===== src/rtl/das_pkg.sv =====
`default_nettype none
// ============================================================================
// Module      : das_pkg
// Description : Shared widths, FSM state encoding and the ADC sample
//               conversion helper for the DAS trace-processing chain.
// Contents    : ADC_W, SAMPLE_W, CNT_W, trace_state_t, adc_to_sample()
// Revision    : 1.0 - initial release
// ============================================================================
package das_pkg;

  localparam int ADC_W    = 14;
  localparam int SAMPLE_W = 16;
  localparam int CNT_W    = 16;

  // Explicitly encoded so the state value is stable across tools and readable
  // in a waveform.
  typedef enum logic [1:0] {
    ST_IDLE    = 2'd0,
    ST_DELAY   = 2'd1,
    ST_CAPTURE = 2'd2
  } trace_state_t;

  // Offset-binary input has its MSB inverted to become two's complement;
  // the result is then sign-extended to the stream width.
  function automatic logic [SAMPLE_W-1:0] adc_to_sample(
    input logic [ADC_W-1:0] raw,
    input logic             offset_binary
  );
    logic [ADC_W-1:0] x;
    x = offset_binary ? {~raw[ADC_W-1], raw[ADC_W-2:0]} : raw;
    return {{(SAMPLE_W-ADC_W){x[ADC_W-1]}}, x};
  endfunction

endpackage
`default_nettype wire


===== src/rtl/das_sync_fifo.sv =====
`default_nettype none
// ============================================================================
// Module      : das_sync_fifo
// Description : Single-clock FIFO with a show-ahead read port. The head entry
//               is presented from registered storage whenever the FIFO is not
//               empty, and reads as zero when empty.
// Ports       : clk, rst (sync, active high)
//               wr_en/wr_data  - write request (ignored when full unless the
//                                same cycle also pops an entry)
//               rd_en          - pop the head entry (ignored when empty)
//               rd_data        - head entry
//               full, empty    - occupancy flags
// Revision    : 1.0 - initial release
// ============================================================================
module das_sync_fifo #(
  parameter int WIDTH = 17,
  parameter int DEPTH = 16
) (
  input  logic             clk,
  input  logic             rst,
  input  logic             wr_en,
  input  logic [WIDTH-1:0] wr_data,
  input  logic             rd_en,
  output logic [WIDTH-1:0] rd_data,
  output logic             full,
  output logic             empty
);

  localparam int AW = $clog2(DEPTH);

  logic [WIDTH-1:0] mem [DEPTH];
  logic [AW-1:0]    wr_ptr;
  logic [AW-1:0]    rd_ptr;
  logic [AW:0]      count;
  logic             do_rd;
  logic             do_wr;

  assign empty = (count == '0);
  assign full  = (count == (AW+1)'(DEPTH));
  assign do_rd = rd_en & ~empty;
  // Fullness is judged before the pop, so a full FIFO accepts a write only
  // when an entry leaves in the same cycle.
  assign do_wr = wr_en & (~full | do_rd);

  assign rd_data = empty ? '0 : mem[rd_ptr];

  always_ff @(posedge clk) begin
    if (rst) begin
      wr_ptr <= '0;
      rd_ptr <= '0;
      count  <= '0;
    end else begin
      if (do_wr) wr_ptr <= wr_ptr + 1'b1;
      if (do_rd) rd_ptr <= rd_ptr + 1'b1;
      case ({do_wr, do_rd})
        2'b10:   count <= count + 1'b1;
        2'b01:   count <= count - 1'b1;
        default: count <= count;
      endcase
    end
  end

  always_ff @(posedge clk) begin
    if (do_wr) mem[wr_ptr] <= wr_data;
  end

endmodule
`default_nettype wire


===== src/rtl/das_trace_capture.sv =====
`default_nettype none
// ============================================================================
// Module      : das_trace_capture
// Description : Triggered ADC trace capture. A trigger rising edge starts a
//               programmable delay followed by a programmable number of
//               consecutive samples; samples are converted to sign-extended
//               two's complement and streamed out through a FIFO.
// Ports       : clk_i, reset_i (sync, active high)
//               adc_data_i     - 14-bit ADC sample, one per cycle
//               trig_i         - probe-pulse trigger (rising edge)
//               delay_i        - samples skipped after trigger
//               length_i       - samples per trace (0 = no capture)
//               m_data_o/m_last_o/m_valid_o/m_ready_i - output stream
//               busy_o         - trace in progress (delay or capture)
//               overflow_o     - sticky: a sample of this/last trace dropped
// Revision    : 1.0 - initial release
// ============================================================================
module das_trace_capture
  import das_pkg::*;
#(
  parameter int FIFO_DEPTH    = 16,
  parameter bit OFFSET_BINARY = 1'b1
) (
  input  logic                clk_i,
  input  logic                reset_i,
  input  logic [ADC_W-1:0]    adc_data_i,
  input  logic                trig_i,
  input  logic [CNT_W-1:0]    delay_i,
  input  logic [CNT_W-1:0]    length_i,
  output logic [SAMPLE_W-1:0] m_data_o,
  output logic                m_last_o,
  output logic                m_valid_o,
  input  logic                m_ready_i,
  output logic                busy_o,
  output logic                overflow_o
);

  trace_state_t        state;
  logic                trig_d;
  logic                trig_ev;
  logic                start;
  logic [CNT_W-1:0]    delay_cnt;
  logic [CNT_W-1:0]    len_q;
  logic [CNT_W-1:0]    idx;
  logic                idx_is_last;
  logic [SAMPLE_W-1:0] s1_data;
  logic                s1_valid;
  logic                s1_last;
  logic                overflow_q;
  logic                fifo_full;
  logic                fifo_empty;
  logic                drop;
  logic [SAMPLE_W:0]   fifo_rd;

  assign trig_ev     = trig_i & ~trig_d;
  assign start       = trig_ev & (state == ST_IDLE) & (length_i != '0);
  assign idx_is_last = (idx == len_q - CNT_W'(1));
  // A full FIFO always has a head entry, so only ready decides whether the
  // incoming sample finds room.
  assign drop        = s1_valid & fifo_full & ~m_ready_i;

  always_ff @(posedge clk_i) begin
    if (reset_i) begin
      trig_d     <= 1'b0;
      state      <= ST_IDLE;
      delay_cnt  <= '0;
      len_q      <= '0;
      idx        <= '0;
      s1_data    <= '0;
      s1_valid   <= 1'b0;
      s1_last    <= 1'b0;
      overflow_q <= 1'b0;
    end else begin
      trig_d   <= trig_i;
      // The write flag travels with the converted sample so the FIFO write
      // lands one cycle after the sample is taken.
      s1_data  <= adc_to_sample(adc_data_i, OFFSET_BINARY);
      s1_valid <= (state == ST_CAPTURE);
      s1_last  <= (state == ST_CAPTURE) & idx_is_last;
      // A drop in the same cycle as a new trigger belongs to the previous
      // trace and is still reported.
      overflow_q <= (overflow_q & ~start) | drop;

      case (state)
        ST_IDLE: begin
          if (start) begin
            len_q     <= length_i;
            delay_cnt <= delay_i;
            idx       <= '0;
            state     <= (delay_i != '0) ? ST_DELAY : ST_CAPTURE;
          end
        end
        ST_DELAY: begin
          delay_cnt <= delay_cnt - CNT_W'(1);
          if (delay_cnt == CNT_W'(1)) state <= ST_CAPTURE;
        end
        ST_CAPTURE: begin
          idx <= idx + CNT_W'(1);
          if (idx_is_last) state <= ST_IDLE;
        end
        default: state <= ST_IDLE;
      endcase
    end
  end

  das_sync_fifo #(
    .WIDTH (SAMPLE_W + 1),
    .DEPTH (FIFO_DEPTH)
  ) u_fifo (
    .clk     (clk_i),
    .rst     (reset_i),
    .wr_en   (s1_valid),
    .wr_data ({s1_last, s1_data}),
    .rd_en   (m_ready_i),
    .rd_data (fifo_rd),
    .full    (fifo_full),
    .empty   (fifo_empty)
  );

  assign m_data_o   = fifo_rd[SAMPLE_W-1:0];
  assign m_last_o   = fifo_rd[SAMPLE_W];
  assign m_valid_o  = ~fifo_empty;
  assign busy_o     = (state != ST_IDLE);
  assign overflow_o = overflow_q;

endmodule
`default_nettype wire


===== config.mk =====
export PLATFORM = asap7
export DESIGN_NAME = das_trace_capture
export DESIGN_NICKNAME = d
export VERILOG_FILES = /design/src/rtl/das_pkg.sv /design/src/rtl/das_sync_fifo.sv /design/src/rtl/das_trace_capture.sv
export SDC_FILE = /design/constraint.sdc
export NUM_CORES = 1
export LEC_CHECK = 0
export BUFFER_PORTS_ARGS = -buffer_cell BUFx2_ASAP7_75t_R
export CAP_MARGIN = 20
export CORE_ASPECT_RATIO = 1.75
export CORE_MARGIN = 1.2
export CORE_UTILIZATION = 62
export CORNER = BC
export CTS_BUF_LIST = BUFx8_ASAP7_75t_R BUFx16f_ASAP7_75t_R
export CTS_CLUSTER_SIZE = 30
export DETAILED_ROUTE_END_ITERATION = 16
export GPL_ROUTABILITY_DRIVEN = 0
export PLACE_DENSITY = 0.82
export SLEW_MARGIN = 10
export SYNTH_ARGS = -nofsm -noshare
export SYNTH_HDL_FRONTEND = slang
export SYNTH_HIERARCHICAL = 1
export SYNTH_MINIMUM_KEEP_SIZE = 0
export SYNTH_SLANG_ARGS = --single-unit

===== constraint.sdc =====
# times in ps, capacitances in fF
create_clock -name clk_i -period 400 [get_ports clk_i]
set_input_delay 20 -clock clk_i [delete_from_list [all_inputs] [get_ports clk_i]]
set_output_delay 20 -clock clk_i [all_outputs]
set_load 1 [all_outputs]

==> impl_metrics.csv, run 1 <==
group,metric,value,unit
clock_tree,cts_root_buf,"BUFx8",
worst_setup_path,rrSetupSlack,63,ps
timing,grt_setup_unrepaired,"no",
drt,wirelength,5.046,mm
grt,grt_max_degree,69,
timing,worst_pin_slew,208.1,ps
synthesis,syn_area,255.9,sq um
cells_and_area,drive_gt1_share,31.58,%
timing,setup_viol,0,
clock_tree,clk_path_buf_depth,3,
timing,fmax,2.761,GHz
timing,fin_tns_setup,0,ps
grt,globalRoute.totalOverflow,0,
synthesis,yosys.cell_types.count,42,
timing,min_period,362.2,ps
die,rows,98,
synthesis,ys_async_sr_fraction,0,%
timing,final-hold-violation-count,0,
die,fp.dieW,17.76,um
timing,fin_crit_sh,90.56,%
clock_tree,cts.hold.buffers_added,140,
worst_setup_path,critical_path_class,"flop to output port",
pwr,leakage,182.0,nW
worst_setup_path,worstSetupEndpointType,"output port",
worst_setup_path,setup.worst_path.start_class,"flop",
clock_tree,cts_tree,"done",
drt,wl_m3,2.808,mm
placed_design,dp_slack,61.46,ps
synthesis,ys.flop_type,"DFFHQNx1",
worst_hold_path,min_from,"trig_i",
synthesis,ys_seq_area_share,40.67,%
timing,worst_clock_skew,6.430,ps
cells_and_area,nNetsFinal,2172,
cells_and_area,antenna_cells,0,
grt,grt_usage,11.35,%
cells_and_area,seq_area,104.1,sq um
clock_tree,htreeDepth,1,
clock_tree,clock-sinks,357,
clock_tree,numCtsBuffers,17,
placed_design,io_buffers,69,
worst_hold_path,holdPathEnd,"trig_d$_SDFF_PP0_",
run_status,status,"complete, no violations",
timing,maxSlewHeadroom,34.98,%
drt,vias,17310,
pwr,max-vdd-ir-drop,6595,uV
cells_and_area,area_growth,5.862,%
drt,route.m4.wl,418,um
worst_setup_path,reg2reg_from,"u_fifo/count[2]$_SDFFE_PP0P_",
cells_and_area,multi_input_area,128.4,sq um
worst_setup_path,cp_data_arrival_time,342,ps
drt,drt_iter0_drc,352,
clock_tree,cts.clk_slew.worst_paths,17,ps
synthesis,yosys_warnings,33,
pwr,powerDensity,12370,nW/um^2
drt,postRouteAntennaNets,0,
worst_hold_path,hold_path.class,"primary input to flop",
worst_setup_path,required,380,ps
timing,setup_ws,37.77,ps
cells_and_area,fin_area,270.9,sq um
die,coreArea,404.4,sq um
synthesis,synthCells,2026,
clock_tree,cts_resized,0,
timing,hold-worst-slack,3.624,ps
grt,grt_pass1_vias,15910,
drt,drcViolationCount,0,
worst_setup_path,r2r_cells,13,
clock_tree,postCtsSetupBuffers,0,
timing,drv_slew,0,
drt,avgRoutedWirePerCell,2.171,um
synthesis,syn-mean-instance-area,0.1263,sq um
worst_setup_path,crit_path_max_fanout,45,
die,start_util,63.29,%
synthesis,syn-num-nets,2078,
worst_setup_path,r2r_end,"u_fifo/count[3]$_SDFFE_PP0P_",
pwr,total_power,0.003353,W
grt,grt_pass1_wl,7.944,mm
worst_hold_path,min_path_cells,5,
drt,dr.pass1.iters,4,
placed_design,placement.cell_area,254.3,sq um
cells_and_area,fillCellCount,1956,
run,cap_violations,0,
drt,via_per_inst,7.447,
placed_design,place_hpwl,3.152,mm
clock_tree,insertion_delay,65,ps
die,io_pins,70,
drt,drt-m2-wl,1.748,mm
die,die-area,519.9,sq um
synthesis,synth_seq_cells,357,
die,die_h,29.28,um
## logic make-up after synthesis
group	count (synthesis)	synth area share, %
flip-flops	357	40.67
XOR/XNOR	27	1.692
adder cells (fa/ha/maj)	2	0.1595
buffers and inverters	355	9.149
AO/OA/AOI/OAI	587	23.62
AND/OR/NAND/NOR	698	24.71
## area by class of cell
| class | instances | area share, % |
|---|---|---|
| multi-input cells | 1314 | 47.40 |
| inverters | 195 | 3.159 |
| clock buffers | 20 | 2.153 |
| repair buffers | 235 | 6.581 |
| well taps | 196 | 2.109 |
| clock inverters | 7 | 0.1668 |
| flip-flops and latches | 357 | 38.43 |
## power breakdown
group | total [W] | switching (W) | internal, W
Clock | 0.000872 | 0.000454 | 0.000418
Sequential | 0.00144 | 0.0000447 | 0.00139
Combinational | 0.00104 | 0.000500 | 0.000544
## metrics by stage
stage,cells,utilization [%]
2_1_floorplan,2026,-
3_3_place_gp,2155,62.89
3_5_place_dp,2155,62.89
4_1_cts,2322,66.97
5_1_grt,2324,67.00
6_report,2324,67.00
## cells in the final DEF (no fill, tap or decap), types with 3 or more instances in the layout
cell type and n:
BUFx2 211, NAND2x1 241, OA211x2 144, INVx1 195
BUFx3 18, NOR2x1 203, OR4x1 15, AND2x4 4
AND5x1 5, OA21x2 112, DFFHQNx1 356, OR5x1 7
AO32x1 3, AOI21x1 22, BUFx8 4, INVx3 5
AOI211x1 6, XOR2x2 10, AND4x1 32, AND2x2 42
OR3x1 80, AO21x2 66, NAND3x1 5, BUFx6f 6
OR2x2 8, XNOR2x2 17, AND3x1 49, BUFx16f 16
OAI21x1 10, AO21x1 214
## cell usage after synthesis, types with 17 or more instances
master | number | share of area, %
NOR2x1 | 203 | 6.9
OA211x2 | 144 | 6.6
XNOR2x2 | 17 | 1.1
INVx1 | 194 | 3.3
AO21x1 | 214 | 7.3
AND3x1 | 49 | 1.7
AO21x2 | 66 | 2.6
AND2x2 | 42 | 1.4
AND4x1 | 32 | 1.3
OA21x2 | 112 | 4.5
BUFx3 | 27 | 0.92
OR3x1 | 80 | 2.7
BUFx6f | 23 | 1.3
NAND2x1 | 241 | 8.2
DFFHQNx1 | 357 | 41
AOI21x1 | 22 | 1.0
BUFx2 | 101 | 2.9
## worst max-delay path, stage by stage (launching register included)
cell,delay (ps)
DFFHQNx1,40
INVx1,44
BUFx6f,34
OA211x2,50
OR3x1,21
OA211x2,26
AO21x1,18
BUFx2,15
## layer usage
metal  vias up  share of wire, %  track usage, %
M1        6939                 -               -
M2        9442                35           24.19
M3         881                56           26.99
M4          44               8.3           1.384
M5           0               1.4           1.613
M6           0                 0               0
M7           -                 0               0
## sequential cells by signal, indices dropped and copies added (netlist names), named ones only
| register | cells |
|---|---|
| u_fifo/mem | 272 |
| delay_cnt | 16 |
| idx | 16 |
| len_q | 16 |
| s1_data | 14 |
| u_fifo/count | 5 |
| u_fifo/rd_ptr | 4 |
| u_fifo/wr_ptr | 4 |
| state | 2 |
| overflow_o | 1 |
| s1_last | 1 |
| s1_valid | 1 |
| trig_d | 1 |
## worst max path at each step
stage                                  from                      endpoint  slack (ps)  depth (start not counted)
6_report                               flop                   m_data_o[3]          38                          7
5_1_grt                                flop                   m_data_o[3]          36                          7
4_1_cts                                flop                  m_data_o[14]          53                          7
3_5_place_dp   u_fifo/count[2]$_SDFFE_PP0P_  u_fifo/count[3]$_SDFFE_PP0P_          61                         13
3_3_place_gp   u_fifo/count[3]$_SDFFE_PP0P_  u_fifo/count[3]$_SDFFE_PP0P_          70                         13
2_1_floorplan  u_fifo/count[3]$_SDFFE_PP0P_  u_fifo/count[3]$_SDFFE_PP0P_          97                         14
Note: power is estimated with default switching activity, not from simulation.
==> run 2, diff against run 1 <==
Settings changed: SETUP_SLACK_MARGIN from default to 40.0.
==> impl_metrics.csv, run 2 (same netlist as run 1, synthesis figures left out) <==
group,metric,value,unit
run_status,status,"complete, no violations",
worst_setup_path,cp_slowest_cell,"DFFHQNx3",
grt,grt_usage,11.35,%
clock_tree,clock-sinks,357,
placed_design,io_buffers,69,
drt,drt_iter0_drc,352,
pwr,max-vdd-ir-drop,6585,uV
timing,setup_ws,51.79,ps
clock_tree,clk_path_buf_depth,3,
timing,worst_pin_slew,208.1,ps
worst_setup_path,cp_cell_sequence,"BUFx6f, OA211x2, OR3x1, AND3x1, AO21x1, BUFx2",
timing,fmax,2.872,GHz
die,rows,98,
worst_setup_path,worstSetupEndpointType,"output port",
pwr,clkPwrFrac,26.0,%
placed_design,place_hpwl,3.152,mm
clock_tree,postCtsSetupBuffers,0,
cells_and_area,fin_area,271.0,sq um
cells_and_area,nNetsFinal,2172,
cells_and_area,area_growth,5.868,%
drt,dr.pass1.iters,4,
timing,setup_viol,0,
clock_tree,cts.clk_slew.worst_paths,17,ps
clock_tree,insertion_delay,65,ps
worst_setup_path,cp_data_arrival_time,328,ps
pwr,power_frac_comb,31.1,%
worst_setup_path,critical_path_class,"flop to output port",
pwr,leakage,182.0,nW
die,coreArea,404.4,sq um
drt,via_per_inst,7.447,
pwr,seqPwrFrac,42.9,%
worst_setup_path,crit_family,"flip-flops",
worst_setup_path,max_stage_delay,75,ps
clock_tree,htreeDepth,1,
pwr,p_int,0.002352,W
timing,drv_slew,0,
grt,grt_pass1_vias,15910,
cells_and_area,layout_common_cells,"DFFHQNx1, NAND2x1, AO21x1, BUFx2, NOR2x1",
worst_setup_path,crit_buf_inv,2,
pwr,p_sw_share,29.82,%
die,io_pins,70,
drt,avgRoutedWirePerCell,2.171,um
drt,wirelength,5.046,mm
grt,grt_pass1_wl,7.944,mm
timing,maxSlewHeadroom,34.98,%
die,die-area,519.9,sq um
clock_tree,cts_root_buf,"BUFx8",
worst_setup_path,setup.worst_path.start_class,"flop",
timing,min_period,348.2,ps
timing,worst_clock_skew,6.430,ps
drt,vias,17310,
timing,final-hold-violation-count,0,
pwr,total_power,0.003351,W
worst_setup_path,crit_path_max_fanout,54,
cells_and_area,final_common_cell,"DFFHQNx1",
drt,postRouteAntennaNets,0,
die,start_util,63.29,%
die,die_h,29.28,um
placed_design,dp_slack,61.46,ps
timing,fin_tns_setup,0,ps
cells_and_area,drive_gt1_share,31.63,%
die,fp.dieW,17.76,um
grt,grt_max_degree,69,
worst_hold_path,hold_path.class,"primary input to flop",
run,cap_violations,0,
placed_design,placement.cell_area,254.3,sq um
grt,globalRoute.totalOverflow,0,
cells_and_area,regMostFlops,"u_fifo/mem",
worst_setup_path,required,380,ps
timing,fin_crit_sh,87.05,%
pwr,powerDensity,12370,nW/um^2
clock_tree,numCtsBuffers,17,
cells_and_area,antenna_cells,0,
drt,drcViolationCount,0,
cells_and_area,largest_register_ffs,272,
pwr,power_switching,0.0009993,W
timing,grt_setup_unrepaired,"no",
clock_tree,cts_tree,"done",
==> run 2: changes by cell type in the layout (fill, tap and decap cells not counted) <==
cell	before	now
INVx1	195	194
INVx2	2	3
==> run 2: per-stage QoR <==
stage | util (%) | std cells | hold WS [ps]
2_1_floorplan | - | 2026 | 14.73
3_3_place_gp | 62.89 | 2155 | 27.82
3_5_place_dp | 62.89 | 2155 | 27.61
4_1_cts | 66.97 | 2322 | 0.3490
5_1_grt | 67.01 | 2324 | 1.104
6_report | 67.01 | 2324 | 3.624
==> run 2: worst paths after layout <==
check,from,endpoint,slack (ps),cells past startpoint
max,flop,m_data_o[8],52,6
min,trig_i,trig_d$_SDFF_PP0_,4,5
max reg2reg,u_fifo/count[2]$_SDFFE_PP0P_,u_fifo/count[3]$_SDFFE_PP0P_,63,13
min reg2reg,u_fifo/mem[3][14]$_DFFE_PP_,u_fifo/mem[3][14]$_DFFE_PP_,45,2
==> run 2: power by group through the flow <==
stage	Combinational, W	Clock, W	Sequential, W
final	0.00104	0.000872	0.00144
after floorplan	0.000888	0	0.00147
after global placement	0.000996	0	0.00148
after CTS	0.00104	0.000874	0.00144
after global routing	0.00108	0.000909	0.00144
after detailed placement	0.00100	0	0.00149
==> run 2: layout make-up <==
class	instances	area (sq um)
fillers	1956	133.4
multi-input cells	1314	128.4
flip-flops and latches	357	104.1
repair buffers	235	17.83
inverters	195	8.573
clock buffers	20	5.832
well taps	196	5.715
clock inverters	7	0.4520
==> run 2: timing repair <==
| action | 4_1_cts | 5_1_grt |
|---|---|---|
| hold buffers | 140 | 2 |
| endpoints found under the setup margin | 0 | 2 |
| resized for setup | 0 | 1 |
| endpoints found under the hold margin | 54 | 2 |
==> run 2: layer usage <==
layer | GRT usage, % | vias to the layer above | routed length [um]
M7 | 0 | - | 0
M6 | 0 | 0 | 0
M5 | 1.613 | 0 | 70
M4 | 1.384 | 44 | 418
M3 | 26.99 | 881 | 2808
M2 | 24.19 | 9442 | 1748
M1 | - | 6939 | -
==> run 2: tightest hold or removal path, cell delays in order <==
cell,delay (ps)
BUFx2,11
BUFx2,13
BUFx2,13
AND2x2,13
BUFx2,12
==> run 3, diff against run 2 <==
Settings changed: CORE_UTILIZATION 62 to 40, PLACE_DENSITY 0.82 to default.
==> impl_metrics.csv, run 3 (same netlist as run 1, synthesis figures left out) <==
group,metric,value,unit
pwr,p_int,0.002419,W
worst_setup_path,r2r_cells,13,
timing,setup_viol,0,
worst_setup_path,setup.worst_path.start_class,"flop",
grt,grtUsagem2,17.72,%
placed_design,place_hpwl,3.336,mm
cells_and_area,layout_common_cells,"DFFHQNx1, NAND2x1, BUFx2, AO21x1, NOR2x1",
die,fp.dieW,21.52,um
timing,maxSlewHeadroom,37.74,%
worst_setup_path,r2r_end,"u_fifo/count[3]$_SDFFE_PP0P_",
drt,dr.pass1.iters,4,
pwr,seqPwrFrac,41.5,%
grt,use_m3,19.11,%
placed_design,placement.cell_area,255.8,sq um
cells_and_area,final_common_cell,"DFFHQNx1",
worst_hold_path,min_path_cells,5,
pwr,power_frac_comb,31.3,%
worst_setup_path,critical_path_class,"flop to output port",
clock_tree,clk_path_buf_depth,3,
grt,top_usage_layer,"M3",
cells_and_area,area_growth,7.315,%
clock_tree,clock-sinks,357,
timing,min_period,366.6,ps
worst_setup_path,cp_slowest_cell,"DFFHQNx3",
cells_and_area,antenna_cells,0,
worst_setup_path,reg2reg_from,"u_fifo/count[3]$_SDFFE_PP0P_",
timing,final-hold-violation-count,0,
timing,worst_clock_skew,6.207,ps
clock_tree,numCtsBuffers,18,
cells_and_area,drive_gt1_share,32.20,%
cells_and_area,fin_area,274.7,sq um
run,cap_violations,0,
placed_design,io_buffers,69,
grt,m4_usage,1.247,%
worst_setup_path,worstSetupEndpointType,"output port",
clock_tree,cts.clk_slew.worst_paths,15,ps
clock_tree,insertion_delay,68,ps
pwr,powerDensity,12560,nW/um^2
timing,fin_crit_sh,91.64,%
cells_and_area,regMostFlops,"u_fifo/mem",
worst_setup_path,max_stage_delay,54,ps
timing,fmax,2.728,GHz
die,die-area,771.8,sq um
die,rows,123,
drt,postRouteAntennaNets,0,
pwr,max-vdd-ir-drop,4858,uV
grt,grt_usage,8.202,%
drt,vias,17180,
worst_hold_path,min_from,"delay_i[7]",
drt,wirelength,5.370,mm
drt,via_per_inst,7.182,
worst_setup_path,cp_cell_sequence,"BUFx6f, BUFx24, OA211x2, OR3x1, AND3x1, AO21x1, BUFx2",
worst_setup_path,cp_data_arrival_time,347,ps
die,start_util,40.43,%
pwr,clkPwrFrac,27.3,%
timing,drv_slew,0,
timing,fin_tns_setup,0,ps
pwr,power_switching,0.001031,W
clock_tree,cts_tree,"done",
timing,worst_pin_slew,199.2,ps
grt,grt_pass1_wl,8.219,mm
worst_hold_path,hold_path.class,"primary input to flop",
worst_setup_path,required,380,ps
pwr,leakage,184.1,nW
worst_hold_path,holdPathEnd,"delay_cnt[7]$_SDFFE_PP0P_",
grt,grt_max_degree,96,
cells_and_area,largest_register_ffs,272,
drt,avgRoutedWirePerCell,2.245,um
clock_tree,cts_resized,0,
timing,grt_setup_unrepaired,"no",
cells_and_area,nNetsFinal,2188,
cells_and_area,fin_util,43.39,%
grt,grt_pass1_vias,15620,
run_status,status,"complete, no violations",
clock_tree,htreeDepth,1,
pwr,p_sw_share,29.89,%
die,coreArea,633.0,sq um
drt,drt_iter0_drc,423,
grt,globalRoute.totalOverflow,0,
drt,drcViolationCount,0,
die,die_h,35.86,um
clock_tree,cts_root_buf,"BUFx8",
worst_setup_path,rrSetupSlack,61,ps
die,io_pins,70,
worst_setup_path,crit_path_max_fanout,95,
run 3: cell count changes in the layout (fill, tap and decap cells not counted):
cell          previous run  this run
BUFx6f                   6         3
BUFx3                   18        23
BUFx24                   0         1
BUFx2                  211       223
BUFx16f                 16        17
CKINVDCx5p33             0         1
INVx3                    5         2
BUFx8                    4         6
INVx5                    0         1
INVx2                    3         4
run 3: layout make-up:
type                            count  area [sq um]
Timing Repair Buffer              250         19.14
Clock inverter                      7        0.7290
Fill cell                        3095         358.4
Inverter                          195         8.558
Clock buffer                       23         6.503
Multi-Input combinational cell   1314         128.4
Sequential cell                   357         104.1
Tap cell                          246         7.173
run 3: power groups by stage:
stage                     clock [W]  sequential, W  combinational, W
after floorplan                   0        0.00147          0.000888
after global placement            0        0.00148           0.00103
after detailed placement          0        0.00148           0.00103
after CTS                  0.000951        0.00144           0.00107
after global routing       0.000985        0.00143           0.00112
final                      0.000941        0.00143           0.00108
run 3: worst max path at each step:
stage	to	slack, ps	cells after the start
after floorplan	u_fifo/count[3]$_SDFFE_PP0P_	97	14
after global placement	u_fifo/count[3]$_SDFFE_PP0P_	69	13
after detailed placement	u_fifo/count[3]$_SDFFE_PP0P_	60	13
after CTS	m_data_o[1]	47	6
after global routing	m_data_o[5]	48	6
final	m_data_o[6]	33	7
run 3: what timing repair did:
| action | in CTS | in global routing |
|---|---|---|
| hold endpoints to repair | 63 | 0 |
| hold buffers | 154 | 0 |
| setup buffers | 0 | 4 |
| endpoints found under the setup margin | 0 | 16 |
run 3: worst max-delay path: cells and delay by family (launching register included):
| kind | cells | cell delay (ps) |
|---|---|---|
| buf+inv | 3 | 59 |
| compound gates | 2 | 73 |
| simple gates | 2 | 35 |
| flops | 1 | 54 |
run 3: layer usage:
layer / share of wire (%) / wire, um / up-vias
M6: 0 / 0 / 0
M3: 55 / 2938 / 650
M1: - / - / 6973
M2: 39 / 2071 / 9521
M5: 1.2 / 63 / 0
M7: 0 / 0 / -
M4: 5.5 / 296 / 36
run 3: metrics by stage:
step / instances / total power [W] / setup WS [ps] / hold WS (ps)
6_report: 2392 / 0.003451 / 33.45 / 7.256
5_1_grt: 2392 / 0.003539 / 48.33 / 3.552
4_1_cts: 2388 / 0.003455 / 47.43 / 1.802
3_5_place_dp: 2204 / 0.002512 / 59.91 / 28.38
3_3_place_gp: 2204 / 0.002508 / 68.59 / 28.29
2_1_floorplan: 2026 / 0.002354 / 97.27 / 14.73
